**src/rtl/lfsr_rand_sched_if.sv**
```systemverilog
// Request/grant and delivery bundle between the random-number scheduler and its two consumers.
// The scheduler side uses the slave modport; the consumer side uses master.
interface lfsr_rand_sched_if #(
    parameter int WIDTH = 16
);
    logic [1:0]       req;
    logic [1:0]       gnt;
    logic             rnd_valid;
    logic [WIDTH-1:0] rnd_data;
    logic             rnd_id;

    modport master (
        output req,
        input  gnt, rnd_valid, rnd_data, rnd_id
    );

    modport slave (
        input  req,
        output gnt, rnd_valid, rnd_data, rnd_id
    );
endinterface

```
**src/rtl/lfsr_rand_sched.sv**
```systemverilog
// Round-robin scheduler for two consumers sharing a 16-bit Galois LFSR.
// The LFSR advances STEPS times per served word; all outputs are registered.
module lfsr_rand_sched #(
    parameter int               WIDTH = 16,
    parameter logic [WIDTH-1:0] TAPS  = 16'hB400,
    parameter logic [WIDTH-1:0] SEED  = 16'hACE1,
    parameter int               STEPS = 4
) (
    input  logic                clk,
    input  logic                rst,
    input  logic                seed_load,
    input  logic [WIDTH-1:0]    seed_in,
    lfsr_rand_sched_if.slave    bus,
    output logic                busy,
    output logic [WIDTH-1:0]    lfsr_state
);
    typedef enum logic [1:0] {IDLE, ADVANCE, DELIVER} state_t;

    state_t           state_q, state_d;
    logic [WIDTH-1:0] lfsr_q, lfsr_d;
    logic [3:0]       cnt_q, cnt_d;
    logic             prio_q, prio_d;
    logic             win_q, win_d;
    logic             win_sel;
    logic [1:0]       gnt_q, gnt_d;
    logic             valid_q, valid_d;
    logic [WIDTH-1:0] data_q, data_d;
    logic             id_q, id_d;
    logic             busy_q, busy_d;

    function automatic logic [WIDTH-1:0] lfsr_step(input logic [WIDTH-1:0] s);
        return (s >> 1) ^ (s[0] ? TAPS : '0);
    endfunction

    always_ff @(posedge clk) begin
        if (rst) begin
            state_q <= IDLE;
            lfsr_q  <= SEED;
            cnt_q   <= '0;
            prio_q  <= 1'b0;
            win_q   <= 1'b0;
            gnt_q   <= '0;
            valid_q <= 1'b0;
            data_q  <= '0;
            id_q    <= 1'b0;
            busy_q  <= 1'b0;
        end else begin
            state_q <= state_d;
            lfsr_q  <= lfsr_d;
            cnt_q   <= cnt_d;
            prio_q  <= prio_d;
            win_q   <= win_d;
            gnt_q   <= gnt_d;
            valid_q <= valid_d;
            data_q  <= data_d;
            id_q    <= id_d;
            busy_q  <= busy_d;
        end
    end

    always_comb begin
        case (bus.req)
            2'b01:   win_sel = 1'b0;
            2'b10:   win_sel = 1'b1;
            default: win_sel = prio_q;
        endcase
    end

    always_comb begin
        state_d = state_q;
        lfsr_d  = lfsr_q;
        cnt_d   = cnt_q;
        prio_d  = prio_q;
        win_d   = win_q;
        gnt_d   = gnt_q;
        valid_d = 1'b0;
        data_d  = data_q;
        id_d    = id_q;

        case (state_q)
            IDLE: begin
                if (seed_load) begin
                    lfsr_d = (seed_in == '0) ? SEED : seed_in;
                end else if (bus.req != 2'b00) begin
                    state_d = ADVANCE;
                    win_d   = win_sel;
                    gnt_d   = win_sel ? 2'b10 : 2'b01;
                    cnt_d   = 4'(STEPS);
                end
            end
            ADVANCE: begin
                // A zero register would lock up, so reseed; the cycle still counts as a step.
                lfsr_d = (lfsr_q == '0) ? SEED : lfsr_step(lfsr_q);
                cnt_d  = cnt_q - 4'd1;
                if (cnt_q == 4'd1) begin
                    // Capture the final word now so rnd_data/rnd_valid are registered in DELIVER.
                    state_d = DELIVER;
                    valid_d = 1'b1;
                    data_d  = lfsr_d;
                    id_d    = win_q;
                end
            end
            DELIVER: begin
                state_d = IDLE;
                gnt_d   = '0;
                prio_d  = ~win_q;
            end
            default: state_d = IDLE;
        endcase

        busy_d = (state_d != IDLE);
    end

    assign bus.gnt       = gnt_q;
    assign bus.rnd_valid = valid_q;
    assign bus.rnd_data  = data_q;
    assign bus.rnd_id    = id_q;
    assign busy          = busy_q;
    assign lfsr_state    = lfsr_q;
endmodule

```
**src/flat_wrapper.sv**
```systemverilog
// flat-port wrapper written by rule: the top's interface ports become plain ports
module lfsr_rand_sched_flat 
#(
    parameter int               WIDTH = 16,
    parameter logic [WIDTH-1:0] TAPS  = 16'hB400,
    parameter logic [WIDTH-1:0] SEED  = 16'hACE1,
    parameter int               STEPS = 4
)
  (clk, rst, seed_load, seed_in, busy, lfsr_state, bus_req, bus_gnt, bus_rnd_valid, bus_rnd_data, bus_rnd_id);
  lfsr_rand_sched_if #(.WIDTH(WIDTH)) bus_i ();
  input  logic clk;
  input  logic rst;
  input  logic seed_load;
  input  logic [WIDTH-1:0] seed_in;
  output logic busy;
  output logic [WIDTH-1:0] lfsr_state;
  input wire logic [$bits(bus_i.req)-1:0] bus_req;
  output wire logic [$bits(bus_i.gnt)-1:0] bus_gnt;
  output wire logic [$bits(bus_i.rnd_valid)-1:0] bus_rnd_valid;
  output wire logic [$bits(bus_i.rnd_data)-1:0] bus_rnd_data;
  output wire logic [$bits(bus_i.rnd_id)-1:0] bus_rnd_id;
  assign bus_i.req = bus_req;
  assign bus_gnt = bus_i.gnt;
  assign bus_rnd_valid = bus_i.rnd_valid;
  assign bus_rnd_data = bus_i.rnd_data;
  assign bus_rnd_id = bus_i.rnd_id;
  lfsr_rand_sched #(.WIDTH(WIDTH), .TAPS(TAPS), .SEED(SEED), .STEPS(STEPS)) u_core (.clk(clk), .rst(rst), .seed_load(seed_load), .seed_in(seed_in), .bus(bus_i), .busy(busy), .lfsr_state(lfsr_state));
endmodule
```
**config.mk**
```make
export PLATFORM = ihp-sg13g2
export DESIGN_NAME = lfsr_rand_sched_flat
export DESIGN_NICKNAME = d
export VERILOG_FILES = /design/src/rtl/lfsr_rand_sched_if.sv /design/src/rtl/lfsr_rand_sched.sv /design/src/flat_wrapper.sv
export SDC_FILE = /design/constraint.sdc
export NUM_CORES = 1
export LEC_CHECK = 0
export BUFFER_PORTS_ARGS = -buffer_cell sg13g2_buf_4
export CAP_MARGIN = 10
export CELL_PAD_IN_SITES_DETAIL_PLACEMENT = 1
export CELL_PAD_IN_SITES_GLOBAL_PLACEMENT = 1
export CORE_ASPECT_RATIO = 0.5
export CORE_MARGIN = 18
export CORE_UTILIZATION = 46
export DETAILED_ROUTE_END_ITERATION = 7
export GPL_ROUTABILITY_DRIVEN = 0
export PLACE_DENSITY = 0.95
export SYNTH_ARGS = -nofsm -noshare
export SYNTH_HDL_FRONTEND = slang
export SYNTH_SLANG_ARGS = --single-unit
```
**constraint.sdc**
```tcl
create_clock -name clk -period 2 [get_ports clk]
set_clock_uncertainty 0.15 [all_clocks]
set_input_delay 0.2 -clock clk [delete_from_list [all_inputs] [get_ports clk]]
set_output_delay 0.2 -clock clk [all_outputs]
set_load 0.05 [all_outputs]
```
**ihp-sg13g2_excerpts/config.mk**
```make
# Excerpt of ihp-sg13g2/config.mk
# The design's config.mk overrides what is set with ?=.
export DONT_USE_CELLS += \
sg13g2_lgcp_1 \
sg13g2_sighold \
sg13g2_slgcp_1 \
sg13g2_dfrbp_2
export IO_PLACER_V ?= Metal2
export IO_PLACER_H ?= Metal3
export CORE_MARGIN ?= 17.5
export PLACE_DENSITY ?= 0.65
export MIN_ROUTING_LAYER    ?= Metal2
export MAX_ROUTING_LAYER    ?= Metal5
```
**ihp-sg13g2_excerpts/tech.lef**
```lef
# Excerpt of ihp-sg13g2/lef/sg13g2_tech.lef
LAYER Metal1
  TYPE ROUTING ;
  DIRECTION HORIZONTAL ;
  PITCH 0.42 ;
  WIDTH 0.16 ;
END Metal1
LAYER Metal2
  TYPE ROUTING ;
  DIRECTION VERTICAL ;
  PITCH 0.48 ;
  WIDTH 0.20 ;
END Metal2
LAYER Metal3
  TYPE ROUTING ;
  DIRECTION HORIZONTAL ;
  PITCH 0.42 ;
  WIDTH 0.20 ;
END Metal3
LAYER Metal4
  TYPE ROUTING ;
  DIRECTION VERTICAL ;
  PITCH 0.48 ;
  WIDTH 0.20 ;
END Metal4
LAYER Metal5
  TYPE ROUTING ;
  DIRECTION HORIZONTAL ;
  PITCH 0.42 ;
  WIDTH 0.20 ;
END Metal5
# Excerpt of ihp-sg13g2/lef/sg13g2_stdcell.lef
SITE CoreSite
  CLASS CORE ;
  SIZE 0.48 BY 3.78 ;
END CoreSite
```
**ihp-sg13g2_excerpts/setRC.tcl**
```tcl
# Excerpt of ihp-sg13g2/setRC.tcl
# kohm/um and pF/um, for estimates until the routed wires are extracted.
set_layer_rc -layer Metal2 -resistance 2.53519E-03 -capacitance 1.69121E-04
set_layer_rc -layer Metal3 -resistance 1.54329E-03 -capacitance 1.82832E-04
set_layer_rc -layer Metal4 -resistance 6.31424E-04 -capacitance 1.66454E-04
set_layer_rc -layer Metal5 -resistance 6.84051E-04 -capacitance 8.57431E-05
set_wire_rc -signal -resistance 2.07259E-03 -capacitance 1.73072E-04
set_wire_rc -clock -resistance 2.48603E-03 -capacitance 1.44812E-04
```
**ihp-sg13g2_excerpts/cells.lib**
```liberty
/* Excerpt of the cell library that the flow read, with its values unchanged. Cells: for some kinds
   of gate, the type with the most total area after synthesis. It also covers part of the worst
   setup path after synthesis. Some of that path's arcs have their delay table, in full. Of an arc's
   conditions, only those that set its delay on the path are kept. Further tables are examples, with
   their first few index points only. Other cells, attributes and tables are omitted. */
/* ihp-sg13g2/lib/sg13g2_stdcell_typ_1p20V_25C.lib */
library (sg13g2_stdcell_typ_1p20V_25C) {
  delay_model : table_lookup;
  capacitive_load_unit (1,pf);
  leakage_power_unit : "1pW";
  time_unit : "1ns";
  voltage_unit : "1V";
  nom_temperature : 25;
  nom_voltage : 1.2;
  operating_conditions (sg13g2_stdcell_typ_1p20V_25C) {
    process : 1;
    temperature : 25;
    voltage : 1.2;
  }
  lu_table_template (TIMING_DELAY_7x7ds1) {
    variable_1 : input_net_transition;
    variable_2 : total_output_net_capacitance;
  }
  power_lut_template (passive_POWER_7x1ds1) {
    variable_1 : input_transition_time;
  }
  cell (sg13g2_a221oi_1) {
    area : 14.5152;
    cell_leakage_power : 157.856;
    pin (Y) {
      direction : "output";
      function : "!((A1*A2)+(B1*B2)+C1)";
      timing () {
        related_pin : "A2";
        timing_sense : negative_unate;
        timing_type : combinational;
        when : "(A1 * B1 * !B2 * !C1)";
        cell_rise (TIMING_DELAY_7x7ds1) {
          index_1 ("0.0186, 0.0966, 0.174, 0.3294, 0.6408, 1.263, 2.5074");
          index_2 ("0.001, 0.0234, 0.039, 0.0648, 0.108, 0.18, 0.3");
          values ( \
            "0.118621, 0.318279, 0.455509, 0.682144, 1.06126, 1.69295, 2.74547", \
            "0.148888, 0.349803, 0.48724, 0.714417, 1.09371, 1.72585, 2.77782", \
            "0.16945, 0.373222, 0.510878, 0.738071, 1.11769, 1.74922, 2.80309", \
            "0.200227, 0.415539, 0.554807, 0.782205, 1.16219, 1.79458, 2.84683", \
            "0.241427, 0.486626, 0.633852, 0.867223, 1.24912, 1.88153, 2.93511", \
            "0.2868, 0.592015, 0.759565, 1.01333, 1.41199, 2.05194, 3.10514", \
            "0.339234, 0.742133, 0.949066, 1.24206, 1.68704, 2.36914, 3.44898" \
          );
        }
      }
    }
    pin (A1) {
      direction : "input";
      capacitance : 0.00296655;
      rise_capacitance : 0.00294125;
      fall_capacitance : 0.00299185;
    }
    pin (A2) {
      direction : "input";
      capacitance : 0.00300247;
      rise_capacitance : 0.00305076;
      fall_capacitance : 0.00295419;
    }
    pin (B1) {
      direction : "input";
      capacitance : 0.00292453;
      rise_capacitance : 0.00291621;
      fall_capacitance : 0.00293285;
    }
    pin (B2) {
      direction : "input";
      capacitance : 0.00302059;
      rise_capacitance : 0.00308525;
      fall_capacitance : 0.00295594;
    }
    pin (C1) {
      direction : "input";
      capacitance : 0.0028559;
      rise_capacitance : 0.00293337;
      fall_capacitance : 0.00277843;
    }
  }
  cell (sg13g2_buf_8) {
    area : 23.5872;
    pin (X) {
      direction : "output";
      function : "A";
      timing () {
        related_pin : "A";
        timing_sense : positive_unate;
        timing_type : combinational;
        cell_fall (TIMING_DELAY_7x7ds1) {
          index_1 ("0.0186, 0.0966, 0.174, 0.3294, 0.6408, 1.263, 2.5074");
          index_2 ("0.001, 0.1872, 0.312, 0.5184, 0.864, 1.44, 2.4");
          values ( \
            "0.0630408, 0.128584, 0.164302, 0.222447, 0.319423, 0.480942, 0.749679", \
            "0.100198, 0.166951, 0.202729, 0.260967, 0.357986, 0.519298, 0.787991", \
            "0.124937, 0.193854, 0.229647, 0.287936, 0.384826, 0.546217, 0.814808", \
            "0.160674, 0.234479, 0.270332, 0.328381, 0.425315, 0.58644, 0.855168", \
            "0.209615, 0.292884, 0.329405, 0.386781, 0.483137, 0.643491, 0.912004", \
            "0.270826, 0.368124, 0.405768, 0.465241, 0.5607, 0.720198, 0.98756", \
            "0.347584, 0.465706, 0.509064, 0.569767, 0.666411, 0.82741, 1.09411" \
          );
        }
      }
    }
    pin (A) {
      direction : "input";
      capacitance : 0.00856578;
      rise_capacitance : 0.00870885;
      fall_capacitance : 0.00842272;
    }
  }
  cell (sg13g2_dfrbpq_1) {
    area : 48.9888;
    cell_leakage_power : 510.516;
    pin (Q) {
      direction : "output";
      function : "IQ";
    }
    pin (CLK) {
      direction : "input";
      capacitance : 0.00276968;
      rise_capacitance : 0.00296935;
      fall_capacitance : 0.00253673;
      internal_power () {
        rise_power (passive_POWER_7x1ds1) {
          index_1 ("0.0186, 0.0966");
          values ( \
            "0.0110468, 0.0106605" \
          );
        }
      }
    }
    pin (D) {
      direction : "input";
      capacitance : 0.00141962;
      rise_capacitance : 0.00140953;
      fall_capacitance : 0.00142972;
    }
    pin (RESET_B) {
      direction : "input";
      capacitance : 0.00508666;
      rise_capacitance : 0.00509659;
      fall_capacitance : 0.00507838;
    }
    ff (IQ,IQN) {
      clear : "RESET_B'";
      clocked_on : "CLK";
      next_state : "D";
    }
  }
  cell (sg13g2_nand2b_2) {
    area : 14.5152;
    pin (Y) {
      direction : "output";
      function : "!(!A_N*B)";
      timing () {
        related_pin : "B";
        timing_sense : negative_unate;
        timing_type : combinational;
        cell_fall (TIMING_DELAY_7x7ds1) {
          index_1 ("0.0186, 0.0966, 0.174, 0.3294, 0.6408, 1.263, 2.5074");
          index_2 ("0.001, 0.0468, 0.078, 0.1296, 0.216, 0.36, 0.6");
          values ( \
            "0.0274965, 0.129096, 0.195818, 0.305778, 0.489816, 0.795967, 1.30659", \
            "0.0485484, 0.170376, 0.237851, 0.348011, 0.532262, 0.838785, 1.34963", \
            "0.0602434, 0.206255, 0.277839, 0.389677, 0.573805, 0.880281, 1.39175", \
            "0.0761152, 0.262702, 0.346226, 0.467526, 0.655995, 0.963397, 1.47363", \
            "0.099079, 0.347005, 0.453088, 0.598841, 0.810331, 1.13004, 1.64208", \
            "0.131598, 0.468002, 0.607383, 0.796731, 1.05601, 1.42521, 1.97253", \
            "0.178514, 0.631787, 0.824381, 1.07649, 1.41881, 1.88333, 2.53376" \
          );
        }
      }
    }
    pin (A_N) {
      direction : "input";
      capacitance : 0.00219968;
      rise_capacitance : 0.00223209;
      fall_capacitance : 0.00216728;
    }
    pin (B) {
      direction : "input";
      capacitance : 0.00561566;
      rise_capacitance : 0.00570838;
      fall_capacitance : 0.00552294;
    }
  }
  cell (sg13g2_o21ai_1) {
    area : 9.072;
    cell_leakage_power : 126.64;
    pin (Y) {
      direction : "output";
      function : "!((A1+A2)*B1)";
    }
    pin (A1) {
      direction : "input";
      capacitance : 0.00337155;
      rise_capacitance : 0.00346418;
      fall_capacitance : 0.00327892;
    }
    pin (A2) {
      direction : "input";
      capacitance : 0.0033406;
      rise_capacitance : 0.00352754;
      fall_capacitance : 0.00315366;
    }
    pin (B1) {
      direction : "input";
      capacitance : 0.00320963;
      rise_capacitance : 0.00329962;
      fall_capacitance : 0.00311964;
    }
  }
}
```
# After elaboration in Yosys (flattened, before gate mapping)
# Cells that the tools add are included.
# totals
regBits,45
input_bits,21
output_inout_bits,37
# op_classes
muxes,18
n_addsub,1
reduce_logical,13
bitwise_logic,4
n_eq_ne,8
# ops
op,count
2-to-1 mux 16 bit,4
logical NOT 16 bit,2
case mux 16 bit (2 select lines),1
bitwise XOR 15 x 16 -> 16 bit,1
2-to-1 mux 2 bit,6
AND reduction 3 bit,3
2-to-1 mux 4 bit,2
case mux 2 bit (2 select lines),2
case mux 4 bit (2 select lines),1
nonzero test 2 bit,4
== test 2 x 1 -> 1 bit (second input constant),2
== test 2 bit (second input constant),2
== test 4 x 1 -> 1 bit (second input constant),1
inequality test 2 bit (second input constant),2
AND reduction 2 bit,2
subtractor 4 x 1 -> 4 bit (second input constant),1
NOT 1 bit,3
logical NOT 2 bit,1
inequality test 2 x 1 -> 1 bit (second input constant),1
case mux 1 bit (2 select lines),1
OR reduction 2 bit,1
2-to-1 mux 1 bit,1

# Depth between registers and ports, before layout
# logic_depth
ltp_word,6
ltp_mapped,7

# Worst setup path before layout
# No wires, ideal clock.
# synth_path
path_type,reg2reg
startpoint,"register u_core.lfsr_q[0], in the netlist u_core.lfsr_state[0]"
endpoint,"register u_core.lfsr_q[0], in the netlist u_core.lfsr_state[0]"
setup_slack_ps,689
n_path_buf,3
period_less_slack_ps,1311
setup_time_ps,120
stages_incl_launch_ff,8
arrival_time_ps,1041
path_cell_list,dfrbpq_1 > buf_8 > nor4_2 > and4_1 > buf_8 > a221oi_1 > buf_4 > nand2b_2
# synth_between
elab_chain_cells,3
# synth_lines
item,line_no,source
from (decl),lfsr_rand_sched.sv:20,"logic [WIDTH-1:0] lfsr_q, lfsr_d;"
from (signal assigned),lfsr_rand_sched.sv:49,lfsr_q <= lfsr_d;
logical NOT 16 bit,lfsr_rand_sched.sv:93,lfsr_d = (lfsr_q == '0) ? SEED : lfsr_step(lfsr_q);
2-to-1 mux 16 bit,lfsr_rand_sched.sv:93,
case mux 16 bit (2 select lines),lfsr_rand_sched.sv:80,case (state_q)
# No other way between the ends.
# A chain may end at the register's enable or synchronous reset.

# Final worst setup path
# layout_path
startpoint,register u_core.state_q[0]
endpoint,"register u_core.data_q[6], in the netlist u_core.bus.rnd_data[6]"
# layout_between
elab_chain_cells,2
# layout_lines
item,line_no,source
from (decl),lfsr_rand_sched.sv:19,"state_t state_q, state_d;"
from (signal assigned),lfsr_rand_sched.sv:48,state_q <= state_d;
== test 2 x 1 -> 1 bit,lfsr_rand_sched.sv:80,
AND reduction 2 bit (no line),-,
to (signal assigned),lfsr_rand_sched.sv:55,data_q <= data_d;
to (decl),lfsr_rand_sched.sv:27,"logic [WIDTH-1:0] data_q, data_d;"
# No other way between the ends.

# Cells and area after synthesis, for the excerpt's cell types
# synth_cell_usage
cell,count,area_um2
dfrbpq_1,45,2204.5
o21ai_1,27,244.9
a221oi_1,15,217.7
nand2b_2,8,116.1
buf_8,4,94.3
types not in the excerpt (27),149,1320.6
total,248,4198.3

# Cell delays on the worst setup path before layout
# No wires, ideal clock.
# synth_launch
path_type,reg2reg
launch_clock_arrival_ns,0.0000
# synth_arcs
cell,arc,edges,in_slew_ns,fanout,load_cap_pF,arc_delay_ns,out_arrival_ns
dfrbpq_1,CLK to Q,rise to rise,0.0000,2,0.0587,0.3107,0.3107
buf_8,A to X,rise to rise,0.2446,7,0.0305,0.1468,0.4575
nor4_2,C to Y,rise to fall,0.0388,1,0.0024,0.0368,0.4943
and4_1,D to X,fall to fall,0.0686,1,0.0084,0.1210,0.6154
buf_8,A to X,fall to fall,0.0405,6,0.0197,0.0801,0.6955
a221oi_1,A2 to Y,fall to rise,0.0237,1,0.0039,0.1461,0.8416
buf_4,A to X,rise to rise,0.1179,8,0.0457,0.1580,0.9996
nand2b_2,B to Y,rise to fall,0.0644,1,0.0014,0.0409,1.0405
# synth_path_end
arrival_time_ns,1.0405
required_time_ns,1.7298
setup_slack_ns,0.6893

==> metrics.cfg <==
[die]
dieArea_um2=17720
die_w_um=171.1
initial_utilization=0.4861
rows=17
core-area_um2=8637
die_h_um=103.6
tap_cells=0
pin_count=58

[setup_path]
cp.depth=5
cp_slowest_cell=nand3_1
crit_family=simple AND/OR/NAND/NOR gates
reg2reg_to=u_core.bus.rnd_data[6]$_SDFFE_PP0P_
crit_path_start=u_core.state_q[0]$_SDFF_PP0_
cp_max_fo=8
crit_path_frequent_cell=nor3_1
critical_path.max_stage_delay_ns=0.31
path_cells=nor2b_2, nand3_1, buf_1, nor3_1, nor3_1
path_class=reg -> reg
cp-start-kind=flop
worstReg2RegStart=u_core.state_q[0]$_SDFF_PP0_
critPathRequiredTime_ns=1.96
crit_buf_inv=1
worstSetupEndpoint=u_core.bus.rnd_data[6]$_SDFFE_PP0P_
end_kind=flop
r2r_slack_ns=0.40
arrival_ns=1.55
ff2ff_path_depth=5

[layout]
nFillCells=582
drive_gt1_frac=0.2188
final_area_um2=5409
nets=381
syn_to_final_growth_pct=28.82
diodes=0

[routing]
via_per_inst=6.097
vias=2201
antenna_left=0
wl_metal3_um=4146
wl_metal4_um=524
metal2_length_um=6169
drcViolationCount=0
wl_per_cell_um=30.16
wl_um=10890
dr.pass1.iters=4
initialDrtViolationCount=231

[run_status]
status=completed

[clock_network]
insertion_delay_ns=0.23
cts_tree=done
postCtsHoldBufs=1
cts_made_buffers=9
htree_levels=3
clkSlewWorstSetupHoldPaths_ns=0.05
cts_root_buffer=buf_4
cts-resized-gates=0
cts.path.max_buffers=2
cts_setup_buffers=0
cts_sinks=45

[grt]
antenna_found_initial=0
grt_max_degree=9
grt_first_pass_wirelength_um=17220
grt_use_total=0.08710
first_global_vias=2320
gr-total-overflow=0

[timing]
setup_ws_ns=0.4033
tightest_slew_ns=0.2964
max_freq_mhz=626.3
fin_crit_ns=1.597
hold_viol_final=0
drv_slew=0
drv_fanout=0
finalCritPeriodShare=0.7984
worst_slew_margin_rel=0.8818
rsz0062_at_grt=false
setup_tns_ns=0
setup_viol=0

[run]
cap_violations=0

[placed_design]
pre_cts_ws_ns=0.4815
placed_area_um2=5245
hpwl_um=8681
port_buffers=57

[yosys]
synth_top_cell_by_area=dfrbpq_1
syn-instance-count=248
synth_top_area_share=0.5251
synth_seq_cells=45
ys.flop_type=dfrbpq_1
ys.warnings.count=1
synth.cell_area_um2=4199
ys_types=32
avgSynthCellArea_um2=16.93
yosysSeqAreaShare=0.5251
synth.top_cells.by_area=dfrbpq_1, o21ai_1, a221oi_1, a21oi_1, nand2_1

[worst_hold_path]
min_path_type=in -> reg

[pwr]
p_total_w=0.002012
leakage_nw=191.2
max-vdd-ir-drop_mv=3.542
powerDensity_nw_per_um2=372.0

[final cells by class]
cell class / count / area [µm²] / share of cell area
sequential: 45 / 2205 / 0.4076
inverter: 16 / 87.09 / 0.01610
clock inverter: 3 / 16.33 / 0.003019
timing repair buffer: 76 / 974.3 / 0.1801
multi-input combinational: 167 / 1669 / 0.3086
tie: 45 / 326.6 / 0.06038
clock buffer: 9 / 130.6 / 0.02415
[cells by family after synthesis]
kind of cell	after synthesis	share of synthesized area
DFF	45	0.5251
AOI/OAI and AO/OA	70	0.1745
and+or+nand+nor	94	0.2126
xor gates and xnor gates	3	0.01037
other	1	0.001729
buffers and inverters	35	0.07563
[report_power, final]
group / internal, W / switching [W] / total [W]
registers: 0.00127 / 0.0000448 / 0.00131
logic: 0.000126 / 0.000195 / 0.000321
clock network: 0.000170 / 0.000209 / 0.000379
[layout by cell type (no fill, tap or decap)]
master         instances
buf_4                 66
dfrbpq_1              45
tiehi                 45
o21ai_1               27
nand2_1               25
a21oi_1               20
inv_1                 19
buf_1                 18
a221oi_1              15
nor2_1                13
nor3_1                12
nor4_1                 9
nand2b_1               8
nand2b_2               8
a22oi_1                7
nand3_1                3
or2_1                  3
nor2b_1                2
or4_1                  2
nor2b_2                2
xnor2_1                2
or3_1                  1
nor4_2                 1
and4_1                 1
nor2_2                 1
and3_2                 1
xor2_1                 1
and3_1                 1
and2_1                 1
a21o_1                 1
dlygate4sd3_1          1
[Yosys cell counts (all sizes together), types with 4 or more instances]
master,number
buf,19
o21ai,27
nand2b,16
dfrbpq,45
a21oi,20
nor2,14
nand2,25
nor3,12
inv,16
a221oi,15
a22oi,7
nor4,10
nor2b,4
[flip-flops by register name, summed over array words and instances, names as in the netlist, 2 cells and up]
signal,cells
u_core.bus.rnd_data,16
u_core.lfsr_state,16
u_core.cnt_q,4
u_core.bus.gnt,2
u_core.state_q,2
[stage by stage]
step,cells,utilization,hold WS (ns)
2_1_floorplan,292,-,0.1325
3_3_place_gp,348,0.6074,0.1398
3_5_place_dp,348,0.6074,0.1503
4_1_cts,361,0.6263,0.03368
5_1_grt,361,0.6263,0.04313
6_report,361,0.6263,0.04177
[tightest hold or removal path: cells and delay by family]
family                 cells  cell delay (ns)
AOI/OAI and AO/OA          2             0.12
buffers and inverters      1             0.06
[layer usage]
metal   global-route usage  share of wire  up-vias
Metal1                   -              -     1089
Metal2              0.2393           0.57     1026
Metal3              0.1172           0.38       82
Metal4            0.007501          0.048        4
Metal5                   0         0.0044        -
[how the worst min path moves through the flow]
stage	startpoint	end	slack, ns	cells after the start
after floorplan	u_core.win_q$_SDFFE_PP0P_	u_core.bus.rnd_id$_SDFFE_PP0P_	0.13	2
after global placement	u_core.bus.rnd_data[8]$_SDFFE_PP0P_	u_core.bus.rnd_data[8]$_SDFFE_PP0P_	0.14	2
after detailed placement	u_core.bus.rnd_data[2]$_SDFFE_PP0P_	u_core.bus.rnd_data[2]$_SDFFE_PP0P_	0.15	2
after CTS	seed_in[12]	u_core.lfsr_state[12]$_SDFFE_PP0P_	0.03	3
after global routing	seed_in[12]	u_core.lfsr_state[12]$_SDFFE_PP0P_	0.04	3
final	seed_in[12]	u_core.lfsr_state[12]$_SDFFE_PP0P_	0.04	3
(Power assumes the default switching activity.)
